File: src/rtl/hazard_ctrl.sv
// IF/ID, PC and ID/EX sequencing for the 5-stage core: load-use stalls,
// taken-branch squash, MUL/DIV front-end stall, and a saturating stall counter.
module hazard_ctrl #(
  parameter int unsigned MDU_LATENCY = 4,
  parameter int unsigned CNT_W       = 16
) (
  input  logic             clk,
  input  logic             reset,
  input  logic [4:0]       id_rs,
  input  logic [4:0]       id_rt,
  input  logic             id_uses_rs,
  input  logic             id_uses_rt,
  input  logic             id_is_muldiv,
  input  logic             ex_memread,
  input  logic [4:0]       ex_rt,
  input  logic             branch_taken,
  output logic             pc_hold,
  output logic             ifid_hold,
  output logic             ifid_flush,
  output logic             idex_bubble,
  output logic             mdu_start,
  output logic             mdu_abort,
  output logic             mdu_busy,
  output logic [CNT_W-1:0] stall_cnt
);

  typedef enum logic [1:0] {RUN, MDU_BUSY, MDU_DONE} state_e;

  state_e             state_q, state_d;
  logic [7:0]         cnt_q, cnt_d;
  logic [CNT_W-1:0]   stall_cnt_q;
  logic               lu;
  logic               hold_c, flush_c, bubble_c, start_c, abort_c, busy_c;

  assign lu = ex_memread && (ex_rt != 5'd0) &&
              ((id_uses_rs && (id_rs == ex_rt)) || (id_uses_rt && (id_rt == ex_rt)));

  always_comb begin
    state_d  = state_q;
    cnt_d    = cnt_q;
    hold_c   = 1'b0;
    flush_c  = 1'b0;
    bubble_c = 1'b0;
    start_c  = 1'b0;
    abort_c  = 1'b0;
    busy_c   = 1'b0;
    case (state_q)
      RUN, MDU_DONE: begin
        state_d = RUN;
        if (branch_taken) begin
          flush_c  = 1'b1;
          bubble_c = 1'b1;
        end else if (lu) begin
          hold_c   = 1'b1;
          bubble_c = 1'b1;
        end else if (id_is_muldiv && state_q == RUN) begin
          // MDU_DONE still holds the same MUL/DIV in ID, so it must not re-issue
          start_c  = 1'b1;
          hold_c   = 1'b1;
          bubble_c = 1'b1;
          cnt_d    = 8'(MDU_LATENCY - 1);
          state_d  = MDU_BUSY;
        end
      end
      MDU_BUSY: begin
        busy_c   = 1'b1;
        bubble_c = 1'b1;
        if (branch_taken) begin
          abort_c = 1'b1;
          flush_c = 1'b1;
          cnt_d   = 8'd0;
          state_d = RUN;
        end else begin
          hold_c = 1'b1;
          if (cnt_q != 8'd0) cnt_d   = cnt_q - 8'd1;
          else               state_d = MDU_DONE;
        end
      end
      default: begin
        state_d = RUN;
        cnt_d   = 8'd0;
      end
    endcase
  end

  always_ff @(posedge clk or posedge reset) begin
    if (reset) begin
      state_q     <= RUN;
      cnt_q       <= 8'd0;
      stall_cnt_q <= '0;
    end else begin
      state_q <= state_d;
      cnt_q   <= cnt_d;
      if (hold_c && stall_cnt_q != {CNT_W{1'b1}})
        stall_cnt_q <= stall_cnt_q + CNT_W'(1);
    end
  end

  assign pc_hold     = hold_c   & ~reset;
  assign ifid_hold   = hold_c   & ~reset;
  assign ifid_flush  = flush_c  & ~reset;
  assign idex_bubble = bubble_c & ~reset;
  assign mdu_start   = start_c  & ~reset;
  assign mdu_abort   = abort_c  & ~reset;
  assign mdu_busy    = busy_c   & ~reset;
  assign stall_cnt   = stall_cnt_q;

endmodule

File: config.mk
export PLATFORM = asap7
export DESIGN_NAME = hazard_ctrl
export DESIGN_NICKNAME = d
export VERILOG_FILES = /design/src/rtl/hazard_ctrl.sv
export SDC_FILE = /design/constraint.sdc
export NUM_CORES = 1
export LEC_CHECK = 0
export BUFFER_PORTS_ARGS = -buffer_cell BUFx4_ASAP7_75t_R
export CORE_ASPECT_RATIO = 1.25
export CORE_MARGIN = 2.5
export CORE_UTILIZATION = 58
export CORNER = BC
export DETAILED_ROUTE_END_ITERATION = 16
export PLACE_DENSITY = 0.87
export SYNTH_ARGS = -nofsm -noshare
export SYNTH_HDL_FRONTEND = slang
export SYNTH_SLANG_ARGS = --single-unit
File: constraint.sdc
# times in ps, capacitances in fF
create_clock -name clk -period 682 [get_ports clk]
set_input_delay 0 -clock clk [delete_from_list [all_inputs] [get_ports clk]]
set_output_delay 0 -clock clk [all_outputs]
set_load 1 [all_outputs]
# ---- Yosys cells after proc, flatten, opt, wreduce, memory -nomap -nowiden
# Index checks and enable logic that the tools add are counted.
dict set report word_totals {
  ff_bits 26
  input_bits 22
  elab_cells 61
}
dict set report classes {
  add_sub_neg 2
  n_eq_ne 10
  muxes 26
  n_bitwise 7
  n_reduce_logical 13
}
# operator count
set ops {}
lappend ops {{8-bit two-way mux} 5}
lappend ops {{16-bit by 1-bit adder with 16-bit output (second input constant)} 1}
lappend ops {{16-bit inequality test (second input constant)} 1}
lappend ops {{8-bit one-hot mux with 2 select lines} 1}
lappend ops {{1-bit two-way mux} 15}
lappend ops {{5-bit equality test} 2}
lappend ops {{8-bit nonzero test} 1}
lappend ops {{8-bit by 1-bit subtractor with 8-bit output (second input constant)} 1}
lappend ops {{1-bit AND} 6}
lappend ops {{1-bit logical AND} 6}
lappend ops {{2-bit inequality test (second input constant)} 3}
lappend ops {{3-bit inequality test (second input constant)} 2}
lappend ops {{5-bit nonzero test} 1}
lappend ops {{2-bit two-way mux} 2}
lappend ops {{1-bit one-hot mux with 2 select lines} 2}
lappend ops {{2-bit one-hot mux with 2 select lines} 1}
lappend ops {{4-bit AND reduction} 1}
lappend ops {{3-bit OR reduction} 1}
lappend ops {{2-bit by 1-bit equality test with 1-bit output (second input constant)} 1}
lappend ops {{2-bit equality test (second input constant)} 1}
lappend ops {{2-bit zero test} 1}
lappend ops {{2-bit OR reduction} 1}
lappend ops {{1-bit logical OR} 1}
lappend ops {{1-bit inverter} 1}

# ---- Depth between registers and ports, before layout
# Gate-level depths: netlist of run 1.
dict set report depth {
  word_depth 8
  ltp_mapped 8
  depth_no_buf 7
}

# ---- Worst setup path before layout of run 1
# OpenSTA, ideal clock, no wires.
dict set report synth_timing {
  path_kind {register to register}
  startpoint {register stall_cnt_q[4], in the netlist stall_cnt[4]}
  endpoint {register stall_cnt_q[4], in the netlist stall_cnt[4]}
  arrival_ps 214.2
  t_required_ps 666.5
  slack_ps 452.3
  path_stages_with_launch 9
  path_cell_list {DFFASRHQNx1 OR4x1 OR2x2 OR4x1 OR3x1 OA21x2 BUFx6f AND3x2 XNOR2x1}
}
dict set report synth_via {
  elab_chain_len 2
  elab_cells_between_ends 3
  classes_between {add/sub: 1; eq/ne: 1; reduce/logical: 1}
}
# element line_no
set synth_lines {}
lappend synth_lines {{from (decl)} 31} ;# logic [CNT_W-1:0] stall_cnt_q;
lappend synth_lines {{from (signal assigned)} 95} ;# stall_cnt_q <= stall_cnt_q + CNT_W'(1);
lappend synth_lines {{parallel branches: the longest is 2 deep, another holds 16-bit by 1-bit adder with 16-bit output} --}
# Several ways; the timed one is not identified.
# A chain may end at the register's enable or synchronous reset.

# ---- Worst setup path in the final report of run 1
dict set report layout_timing {
  startpoint {register stall_cnt_q[4], in the netlist stall_cnt[4]}
  endpoint {register stall_cnt_q[13], in the netlist stall_cnt[13]}
}
# Same word-level chain as after synthesis.

==> results of run 1 <==
-- path summary, 6_finish.rpt --
kind                                  to  slack, ps  cells past startpoint
max                        stall_cnt[13]        429                      7
min                           state_q[1]          3                      4
max reg2reg                stall_cnt[13]        429                      7
min reg2reg                stall_cnt[15]         40                      1
max in group asynchronous   stall_cnt[7]        644                      2
min in group asynchronous   stall_cnt[8]         11                      2
-- what timing repair did --
item | in CTS | in global routing
hold buffers | 1 | 0
resized for setup | 0 | 0
endpoints found under the hold margin | 1 | 0
-- power by group through the flow --
stage / clock (mW) / combinational (mW) / sequential [mW]
final: 0.0245 / 0.150 / 0.112
after global routing: 0.0256 / 0.157 / 0.115
after CTS: 0.0245 / 0.151 / 0.112
after detailed placement: 0 / 0.150 / 0.114
after global placement: 0 / 0.148 / 0.113
after floorplan: 0 / 0.109 / 0.110
-- final cells by class --
class,instances,area [sq um],area share (%)
Timing Repair Buffer,45,4.56,14.9
Clock buffer,3,0.219,0.714
Inverter,26,1.18,3.86
Tap cell,50,1.46,4.76
Sequential cell,26,9.86,32.2
Clock inverter,1,0.0729,0.238
Multi-Input combinational cell,109,12.1,39.6
Tie cell,26,1.14,3.71
-- per-layer routing --
layer	track usage, %	share of wire [%]
M2	7.68	28
M3	10.6	53
M4	2.16	8.8
M6	0	0
M5	3.22	10
M7	0	0
-- worst register-to-register path, delay by kind of cell (launching register included) --
kind	cells	stage delay, ps
simple gates	5	134
flops	1	59
compound gates	1	26
xor+xnor	1	22
-- logic make-up (layout without fill, tap and decap cells) --
family          count (synthesis)  in the layout  share of synthesized area, %
compound gates                 28             28                          13.3
xor+xnor                       21             21                          14.6
buf+inv                        30             75                          6.55
flops                          26             26                          41.8
other cells                     1             26                         0.185
simple gates                   60             60                          23.6
-- state kept, by name (all words and copies together), names as in the netlist --
register,flops
stall_cnt,16
cnt_q,8
state_q,2
-- layout by cell type (no fill, tap or decap), types with 6 or more instances in the layout --
cell and n:
NOR2x1 12, AND3x1 11, OA21x2 7, DFFASRHQNx1 26
INVx1 23, AOI21x1 8, AO21x1 6, XNOR2x2 15
BUFx4 44, AND2x2 6, TIEHIx1 26
-- through the flow --
stage          cells  instance area, sq um
6_report         286                  30.6
5_1_grt          286                  30.6
4_1_cts          286                  30.6
3_5_place_dp     281                  30.3
3_3_place_gp     281                  30.3
2_1_floorplan    191                  24.7
==> results.yml, run 1 <==
floorplan:
  ios: 45
  die-height_um: 12.1
  rows: 25
  start_util_pct: 62.2
  die_area_sq_um: 130
  die_w_um: 10.7
  core_area_sq_um: 37.9
detailed_routing:
  drt-m2-wl_um: 144
  via_count: 1690
  avgRoutedWirePerCell_um: 1.83
  wl_m4_um: 46
  drt-vias-per-instance: 5.91
  drc: 0
  drtPass1Iterations: 3
  drt_iter0_drc: 28
  wl_m3_um: 277
  ant_nets: 0
  drt-total-wl_um: 522
sta:
  hold_ws_ps: 3.47
  max_freq_ghz: 3.95
  timing.final.crit_share_pct: 37.1
  post-route-min-period_ps: 253
  slew-limit-headroom_pct: 46.2
  setup_viol: 0
  hold_viol: 0
  finalSetupTns_ps: 0
  rsz0062_at_grt: "false"
  finClkSkew_ps: 4.72
  tightestPinTransition_ps: 172
  final.setup.worst_slack_ps: 429
  slew_viol_final: 0
cells_and_area:
  nNetsFinal: 259
  nFillCells: 190
  drive_gt1_share_pct: 40.3
  antennaDiodeCount: 0
  fin_util_pct: 80.8
  area_growth_pct: 29.9
critical_path:
  crit_start: "stall_cnt[4]"
  start_kind: "flip-flop"
  cp-end-kind: "flip-flop"
  crit_arrival_ps: 278
  cp_top_family: "simple AND/OR/NAND/NOR gates"
  worstSetupPathType: "reg -> reg"
  critPathBufInv: 0
  critPathSlowestCell: "DFFASRHQNx1"
  crit_top_cell: "OR4x1"
  path_cells: "OR4x1 > OR2x2 > OR4x1 > OR3x1 > OA21x2 > AND3x1 > XNOR2x2"
  critPathMaxStageDelay_ps: 59
  cp.required_ps: 707
  cp_max_fo: 14
  r2r_start: "stall_cnt[4]"
pwr:
  p_comb_share_pct: 52.2
  power.internal_mw: 0.175
  p_leak_nw: 17.3
  switching_share_pct: 38.9
  totalPowerFinal_mw: 0.286
  clkPwrFrac_pct: 8.5
  max-vdd-ir-drop_mv: 4.31
  p_seq_share_pct: 39.2
  power_density_mw_per_mm2: 9350
  p_switching_mw: 0.111
cts:
  numCtsBuffers: 3
  cts_max_level: 1
  root_buffer: "BUFx2"
  clk_pin_slew_worst_paths_ps: 34
  cts_setup_buffers: 0
  tritoncts: "built"
  clk_latency_ps: 38
  clockBufferDepth: 2
  cts.sinks: 26
run_status:
  status: "finished clean"
grt:
  grt_pass1_vias: 1723
  globalRouteOverflowTotal: 0
  grt_max_degree: 31
  grt_pass1_wl_um: 823
  grt_use_total_pct: 4.89
synth:
  postSynthAreaPerCell_sq_um: 0.142
  ys.flop_type: "DFFASRHQNx1"
  ys_ff_latch: 26
  async_flop_share_pct: 100
  ys_seq_area_share_pct: 41.8
  synth_top_area_cell: "DFFASRHQNx1"
  synth_area_sq_um: 23.6
  synth_common_cells: "26 x DFFASRHQNx1, 23 x INVx1, 15 x XNOR2x2"
  synth_cell_types: 29
  synth_top_area_share_pct: 41.8
  syn_inst: 166
  yosys-top-cells-area: "DFFASRHQNx1 42%, XNOR2x2 10%, NOR2x1 4.4%"
  ys.warnings.count: 1
  yosys.cell_count.top_type: "DFFASRHQNx1"
worst_hold_path:
  hp-class: "in -> reg"
  timing.hold.worst.start: "branch_taken"
place:
  portBuffers: 44
  pre_cts_ws_ps: 434
  finalWeightedCongestion: 0.529
  hpwlAfterDp_um: 461
job:
  cap_violations: 0
No activity file was read; power rests on OpenSTA's default activity.
==> run 2, diff against run 1 <==
CORE_UTILIZATION = 54   (was 58)
PLACE_DENSITY = 0.82   (was 0.87)
clock period = 265 ps   (was 682 ps; I/O delays follow)
==> results.yml, run 2 (synthesized netlist as in run 1, its figures left out) <==
job:
  cap_violations: 0
cells_and_area:
  layout.cells.most_common: "BUFx4"
  multi_input_area_sq_um: 12.1
  antennaDiodeCount: 0
  mostFrequentLayoutCells: "44 x BUFx4, 26 x DFFASRHQNx1, 26 x TIEHIx1"
  nNetsFinal: 265
  area_growth_pct: 32.6
  design_area_sq_um: 31.3
  nFillCells: 217
  largest_reg_flops: 16
  drive_gt1_share_pct: 41.7
  regArea_sq_um: 9.86
cts:
  cts_max_level: 1
  clk_pin_slew_worst_paths_ps: 31
  cts_setup_buffers: 0
  clockBufferDepth: 2
  root_buffer: "BUFx2"
  cts.sinks: 26
  numCtsBuffers: 3
  tritoncts: "built"
  clk_latency_ps: 37
sta:
  tightestPinTransition_ps: 52.3
  slew-limit-headroom_pct: 83.6
  max_freq_ghz: 4.02
  timing.final.crit_share_pct: 93.9
  hold_viol: 0
  post-route-min-period_ps: 249
  finClkSkew_ps: 3.62
  rsz0062_at_grt: "false"
  finalSetupTns_ps: 0
  setup_viol: 0
  slew_viol_final: 0
pwr:
  p_leak_nw: 17.8
  switching_share_pct: 37.9
  clkPwrFrac_pct: 10.0
  max-vdd-ir-drop_mv: 12.2
  p_comb_share_pct: 52.4
  power.internal_mw: 0.471
  power_density_mw_per_mm2: 24300
  p_seq_share_pct: 37.7
  p_switching_mw: 0.288
critical_path:
  r2r-end: "stall_cnt[13]"
  r2r_start: "stall_cnt[5]"
  rr_worst_depth: 7
  start_kind: "flip-flop"
  worstSetupPathType: "reg -> reg"
  cp-end-kind: "flip-flop"
  cp.required_ps: 289
  cp_max_fo: 14
  r2r_slack_ps: 16
  crit_arrival_ps: 273
floorplan:
  die_w_um: 10.9
  die-height_um: 12.4
  die_area_sq_um: 135
  core_area_sq_um: 40.9
  start_util_pct: 57.6
  rows: 26
  ios: 45
place:
  placed_area_sq_um: 30.6
  portBuffers: 44
  finalWeightedCongestion: 0.513
  hpwlAfterDp_um: 453
detailed_routing:
  drt_iter0_drc: 28
  drt-vias-per-instance: 5.81
  drc: 0
  avgRoutedWirePerCell_um: 1.79
  wl_m4_um: 76
  drt-total-wl_um: 525
  wl_m3_um: 272
  ant_nets: 0
  via_count: 1707
  drtPass1Iterations: 3
  drt-m2-wl_um: 152
grt:
  grt_pass1_vias: 1741
  grt_pass1_wl_um: 842
  grt_max_degree: 24
  globalRouteOverflowTotal: 0
  grt_use_total_pct: 4.77
worst_hold_path:
  timing.hold.worst.start: "branch_taken"
  min_to: "state_q[1]"
  hp-class: "in -> reg"
  whs_path_depth: 4
run_status:
  status: "finished clean"
[run 2: cell types whose count changed in the layout (fill, tap and decap cells not counted), sizes merged]
cell	before	now
BUF	48	55
INV	27	26
[run 2: through the flow]
step	power [mW]	utilization, %	worst slack [ps]	instances	hold WS (ps)
floorplan	0.565	-	35.3	191	4.24
global placement	0.680	74.7	25.8	286	17.0
detailed placement	0.689	74.7	22.8	286	16.9
CTS	0.765	76.4	16.2	294	2.89
global route	0.790	76.4	9.32	294	2.31
finish	0.759	76.4	16.1	294	4.03
[run 2: power groups by stage]
stage,Clock (mW),Combinational (mW),Sequential [mW]
4_1_cts,0.0773,0.401,0.286
5_1_grt,0.0805,0.418,0.291
3_3_place_gp,0,0.391,0.288
2_1_floorplan,0,0.280,0.284
6_report,0.0758,0.398,0.286
3_5_place_dp,0,0.398,0.291
[run 2: area by class of cell]
cell class,instances,share of cell area [%]
flip-flops and latches,26,31.5
inverters,26,3.78
well taps,52,4.85
repair buffers,51,16.1
multi-input cells,109,38.8
clock buffers,4,1.26
tie cells,26,3.64
[run 2: worst max-delay path by stage]
stage,depth (start not counted),endpoint,startpoint
2_1_floorplan,8,stall_cnt[4],stall_cnt[4]
3_3_place_gp,7,stall_cnt[13],stall_cnt[5]
3_5_place_dp,7,stall_cnt[13],stall_cnt[5]
4_1_cts,7,stall_cnt[13],stall_cnt[5]
5_1_grt,7,stall_cnt[13],stall_cnt[5]
6_report,7,stall_cnt[13],stall_cnt[5]
[run 2: layer usage]
metal	vias to the layer above	share of wire, %	track usage (%)
M1	669	-	-
M2	910	29	7.58
M3	104	52	10.6
M4	24	14	3.49
M5	0	4.2	1.53
M6	0	0	0
M7	-	0	0
[run 2: worst max-delay path, stage by stage (launching register included)]
cell and delay (ps):
DFFASRHQNx1 54, OR4x1 32, OR2x2 20, OR4x1 33, OR3x1 23, OA21x2 27
AND3x1 24, XNOR2x2 22
[run 2: repair_timing]
item | 4_1_cts | 5_1_grt
resized for setup | 0 | 0
hold endpoints to repair | 4 | 0
hold buffers | 4 | 0
==> run 3, diff against run 2 <==
CORE_UTILIZATION = 35   (was 54)
CTS_BUF_LIST = BUFx2_ASAP7_75t_R   (was unset)
PLACE_DENSITY = 0.59   (was 0.82)
==> results.yml, run 3 (synthesized netlist as in run 1, its figures left out) <==
critical_path:
  r2r_slack_ps: 16
  cp.required_ps: 291
  r2r-end: "stall_cnt[13]"
  start_kind: "flip-flop"
  cp-end-kind: "flip-flop"
  crit_start: "stall_cnt[5]"
  worstSetupPathType: "reg -> reg"
  crit_arrival_ps: 275
  r2r_start: "stall_cnt[5]"
  rr_worst_depth: 7
  cp_max_fo: 14
sta:
  finalSetupTns_ps: 0
  max_freq_ghz: 4.02
  timing.final.crit_share_pct: 94.0
  slew-limit-headroom_pct: 70.7
  tightestPinTransition_ps: 93.7
  slew_viol_final: 0
  finClkSkew_ps: 4.48
  hold_viol: 0
  setup_viol: 0
  post-route-min-period_ps: 249
  hold_ws_ps: 1.80
  rsz0062_at_grt: "false"
grt:
  grt_pass1_wl_um: 794
  grt_use_total_pct: 3.58
  grt_max_degree: 17
  grt_pass1_vias: 1584
  globalRouteOverflowTotal: 0
detailed_routing:
  drtPass1Iterations: 2
  drt-vias-per-instance: 5.37
  drt-total-wl_um: 514
  drt_iter0_drc: 41
  ant_nets: 0
  via_count: 1653
  avgRoutedWirePerCell_um: 1.67
  drc: 0
cells_and_area:
  antennaDiodeCount: 0
  drive_gt1_share_pct: 41.7
  fin_util_pct: 48.6
  area_growth_pct: 33.9
  nNetsFinal: 265
  nFillCells: 360
  mostFrequentLayoutCells: "44 x BUFx4, 26 x DFFASRHQNx1, 26 x TIEHIx1"
  layout.cells.most_common: "BUFx4"
  largest_reg_flops: 16
  instances_no_fill: 308
worst_hold_path:
  timing.hold.worst.start: "branch_taken"
  whs_path_depth: 4
  min_to: "state_q[1]"
  hp-class: "in -> reg"
cts:
  cts_setup_buffers: 0
  tritoncts: "built"
  root_buffer: "BUFx2"
  numCtsBuffers: 3
  clockBufferDepth: 2
  clk_pin_slew_worst_paths_ps: 35
  cts.sinks: 26
  cts_max_level: 1
  ctsResizeCount: 0
  clk_latency_ps: 38
floorplan:
  core_area_sq_um: 65.0
  ios: 45
  die_w_um: 12.3
  die-height_um: 14.2
  die_area_sq_um: 175
  rows: 33
  start_util_pct: 36.3
pwr:
  max-vdd-ir-drop_mv: 4.20
  totalPowerFinal_mw: 0.744
  p_leak_nw: 17.7
  power_density_mw_per_mm2: 23600
run_status:
  status: "finished clean"
place:
  finalWeightedCongestion: 0.519
  dp_cells: 300
  portBuffers: 44
  hpwlAfterDp_um: 439
job:
  cap_violations: 0
[run 3: cell count changes in the layout (fill, tap and decap cells not counted), sizes merged]
| cell | before | now |
|---|---|---|
| BUF | 55 | 54 |
| INV | 26 | 27 |
[run 3: how the worst max path moves through the flow]
stage / to / depth (start not counted)
after floorplan: stall_cnt[4] / 8
after global placement: stall_cnt[13] / 7
after detailed placement: stall_cnt[13] / 7
after CTS: stall_cnt[13] / 7
after global routing: stall_cnt[13] / 7
final: stall_cnt[13] / 7
[run 3: final cells by class]
| cell class | instances | area [sq um] | area share [%] |
|---|---|---|---|
| tie cells | 26 | 1.14 | 3.60 |
| well taps | 66 | 1.92 | 6.09 |
| clock inverters | 1 | 0.0729 | 0.231 |
| repair buffers | 51 | 5.04 | 16.0 |
| flip-flops and latches | 26 | 9.86 | 31.2 |
| inverters | 26 | 1.18 | 3.74 |
| multi-input cells | 109 | 12.1 | 38.5 |
| clock buffers | 3 | 0.219 | 0.693 |
[run 3: repair_timing]
item / CTS / global route
hold endpoints to repair: 13 / 1
setup endpoints to repair: 0 / 0
hold buffers: 3 / 1
[run 3: per-stage QoR]
step	instance area [sq um]	worst slack, ps
2_1_floorplan	24.7	35.3
3_3_place_gp	31.0	25.0
3_5_place_dp	31.0	22.1
4_1_cts	31.5	16.0
5_1_grt	31.6	10.2
6_report	31.6	16.0
[run 3: worst max-delay path, stage by stage (launching register included)]
cell         delay, ps
DFFASRHQNx1         55
OR4x1               32
OR2x2               20
OR4x1               34
OR3x1               23
OA21x2              27
AND3x1              23
XNOR2x2             22
[run 3: power breakdown]
part           total, mW  internal (mW)  switching (mW)
registers          0.285          0.223          0.0619
clock network     0.0656         0.0179          0.0477
logic              0.394          0.216           0.178
[run 3: layer usage]
layer | routed length [um] | part of all wire [%] | track usage [%] | vias to the layer above
M1 | - | - | - | 668
M2 | 188 | 37 | 6.82 | 893
M3 | 240 | 47 | 7.11 | 74
M4 | 71 | 14 | 2.69 | 18
M5 | 14 | 2.7 | 0.913 | 0
M6 | 0 | 0 | 0 | 0
M7 | 0 | 0 | 0 | -
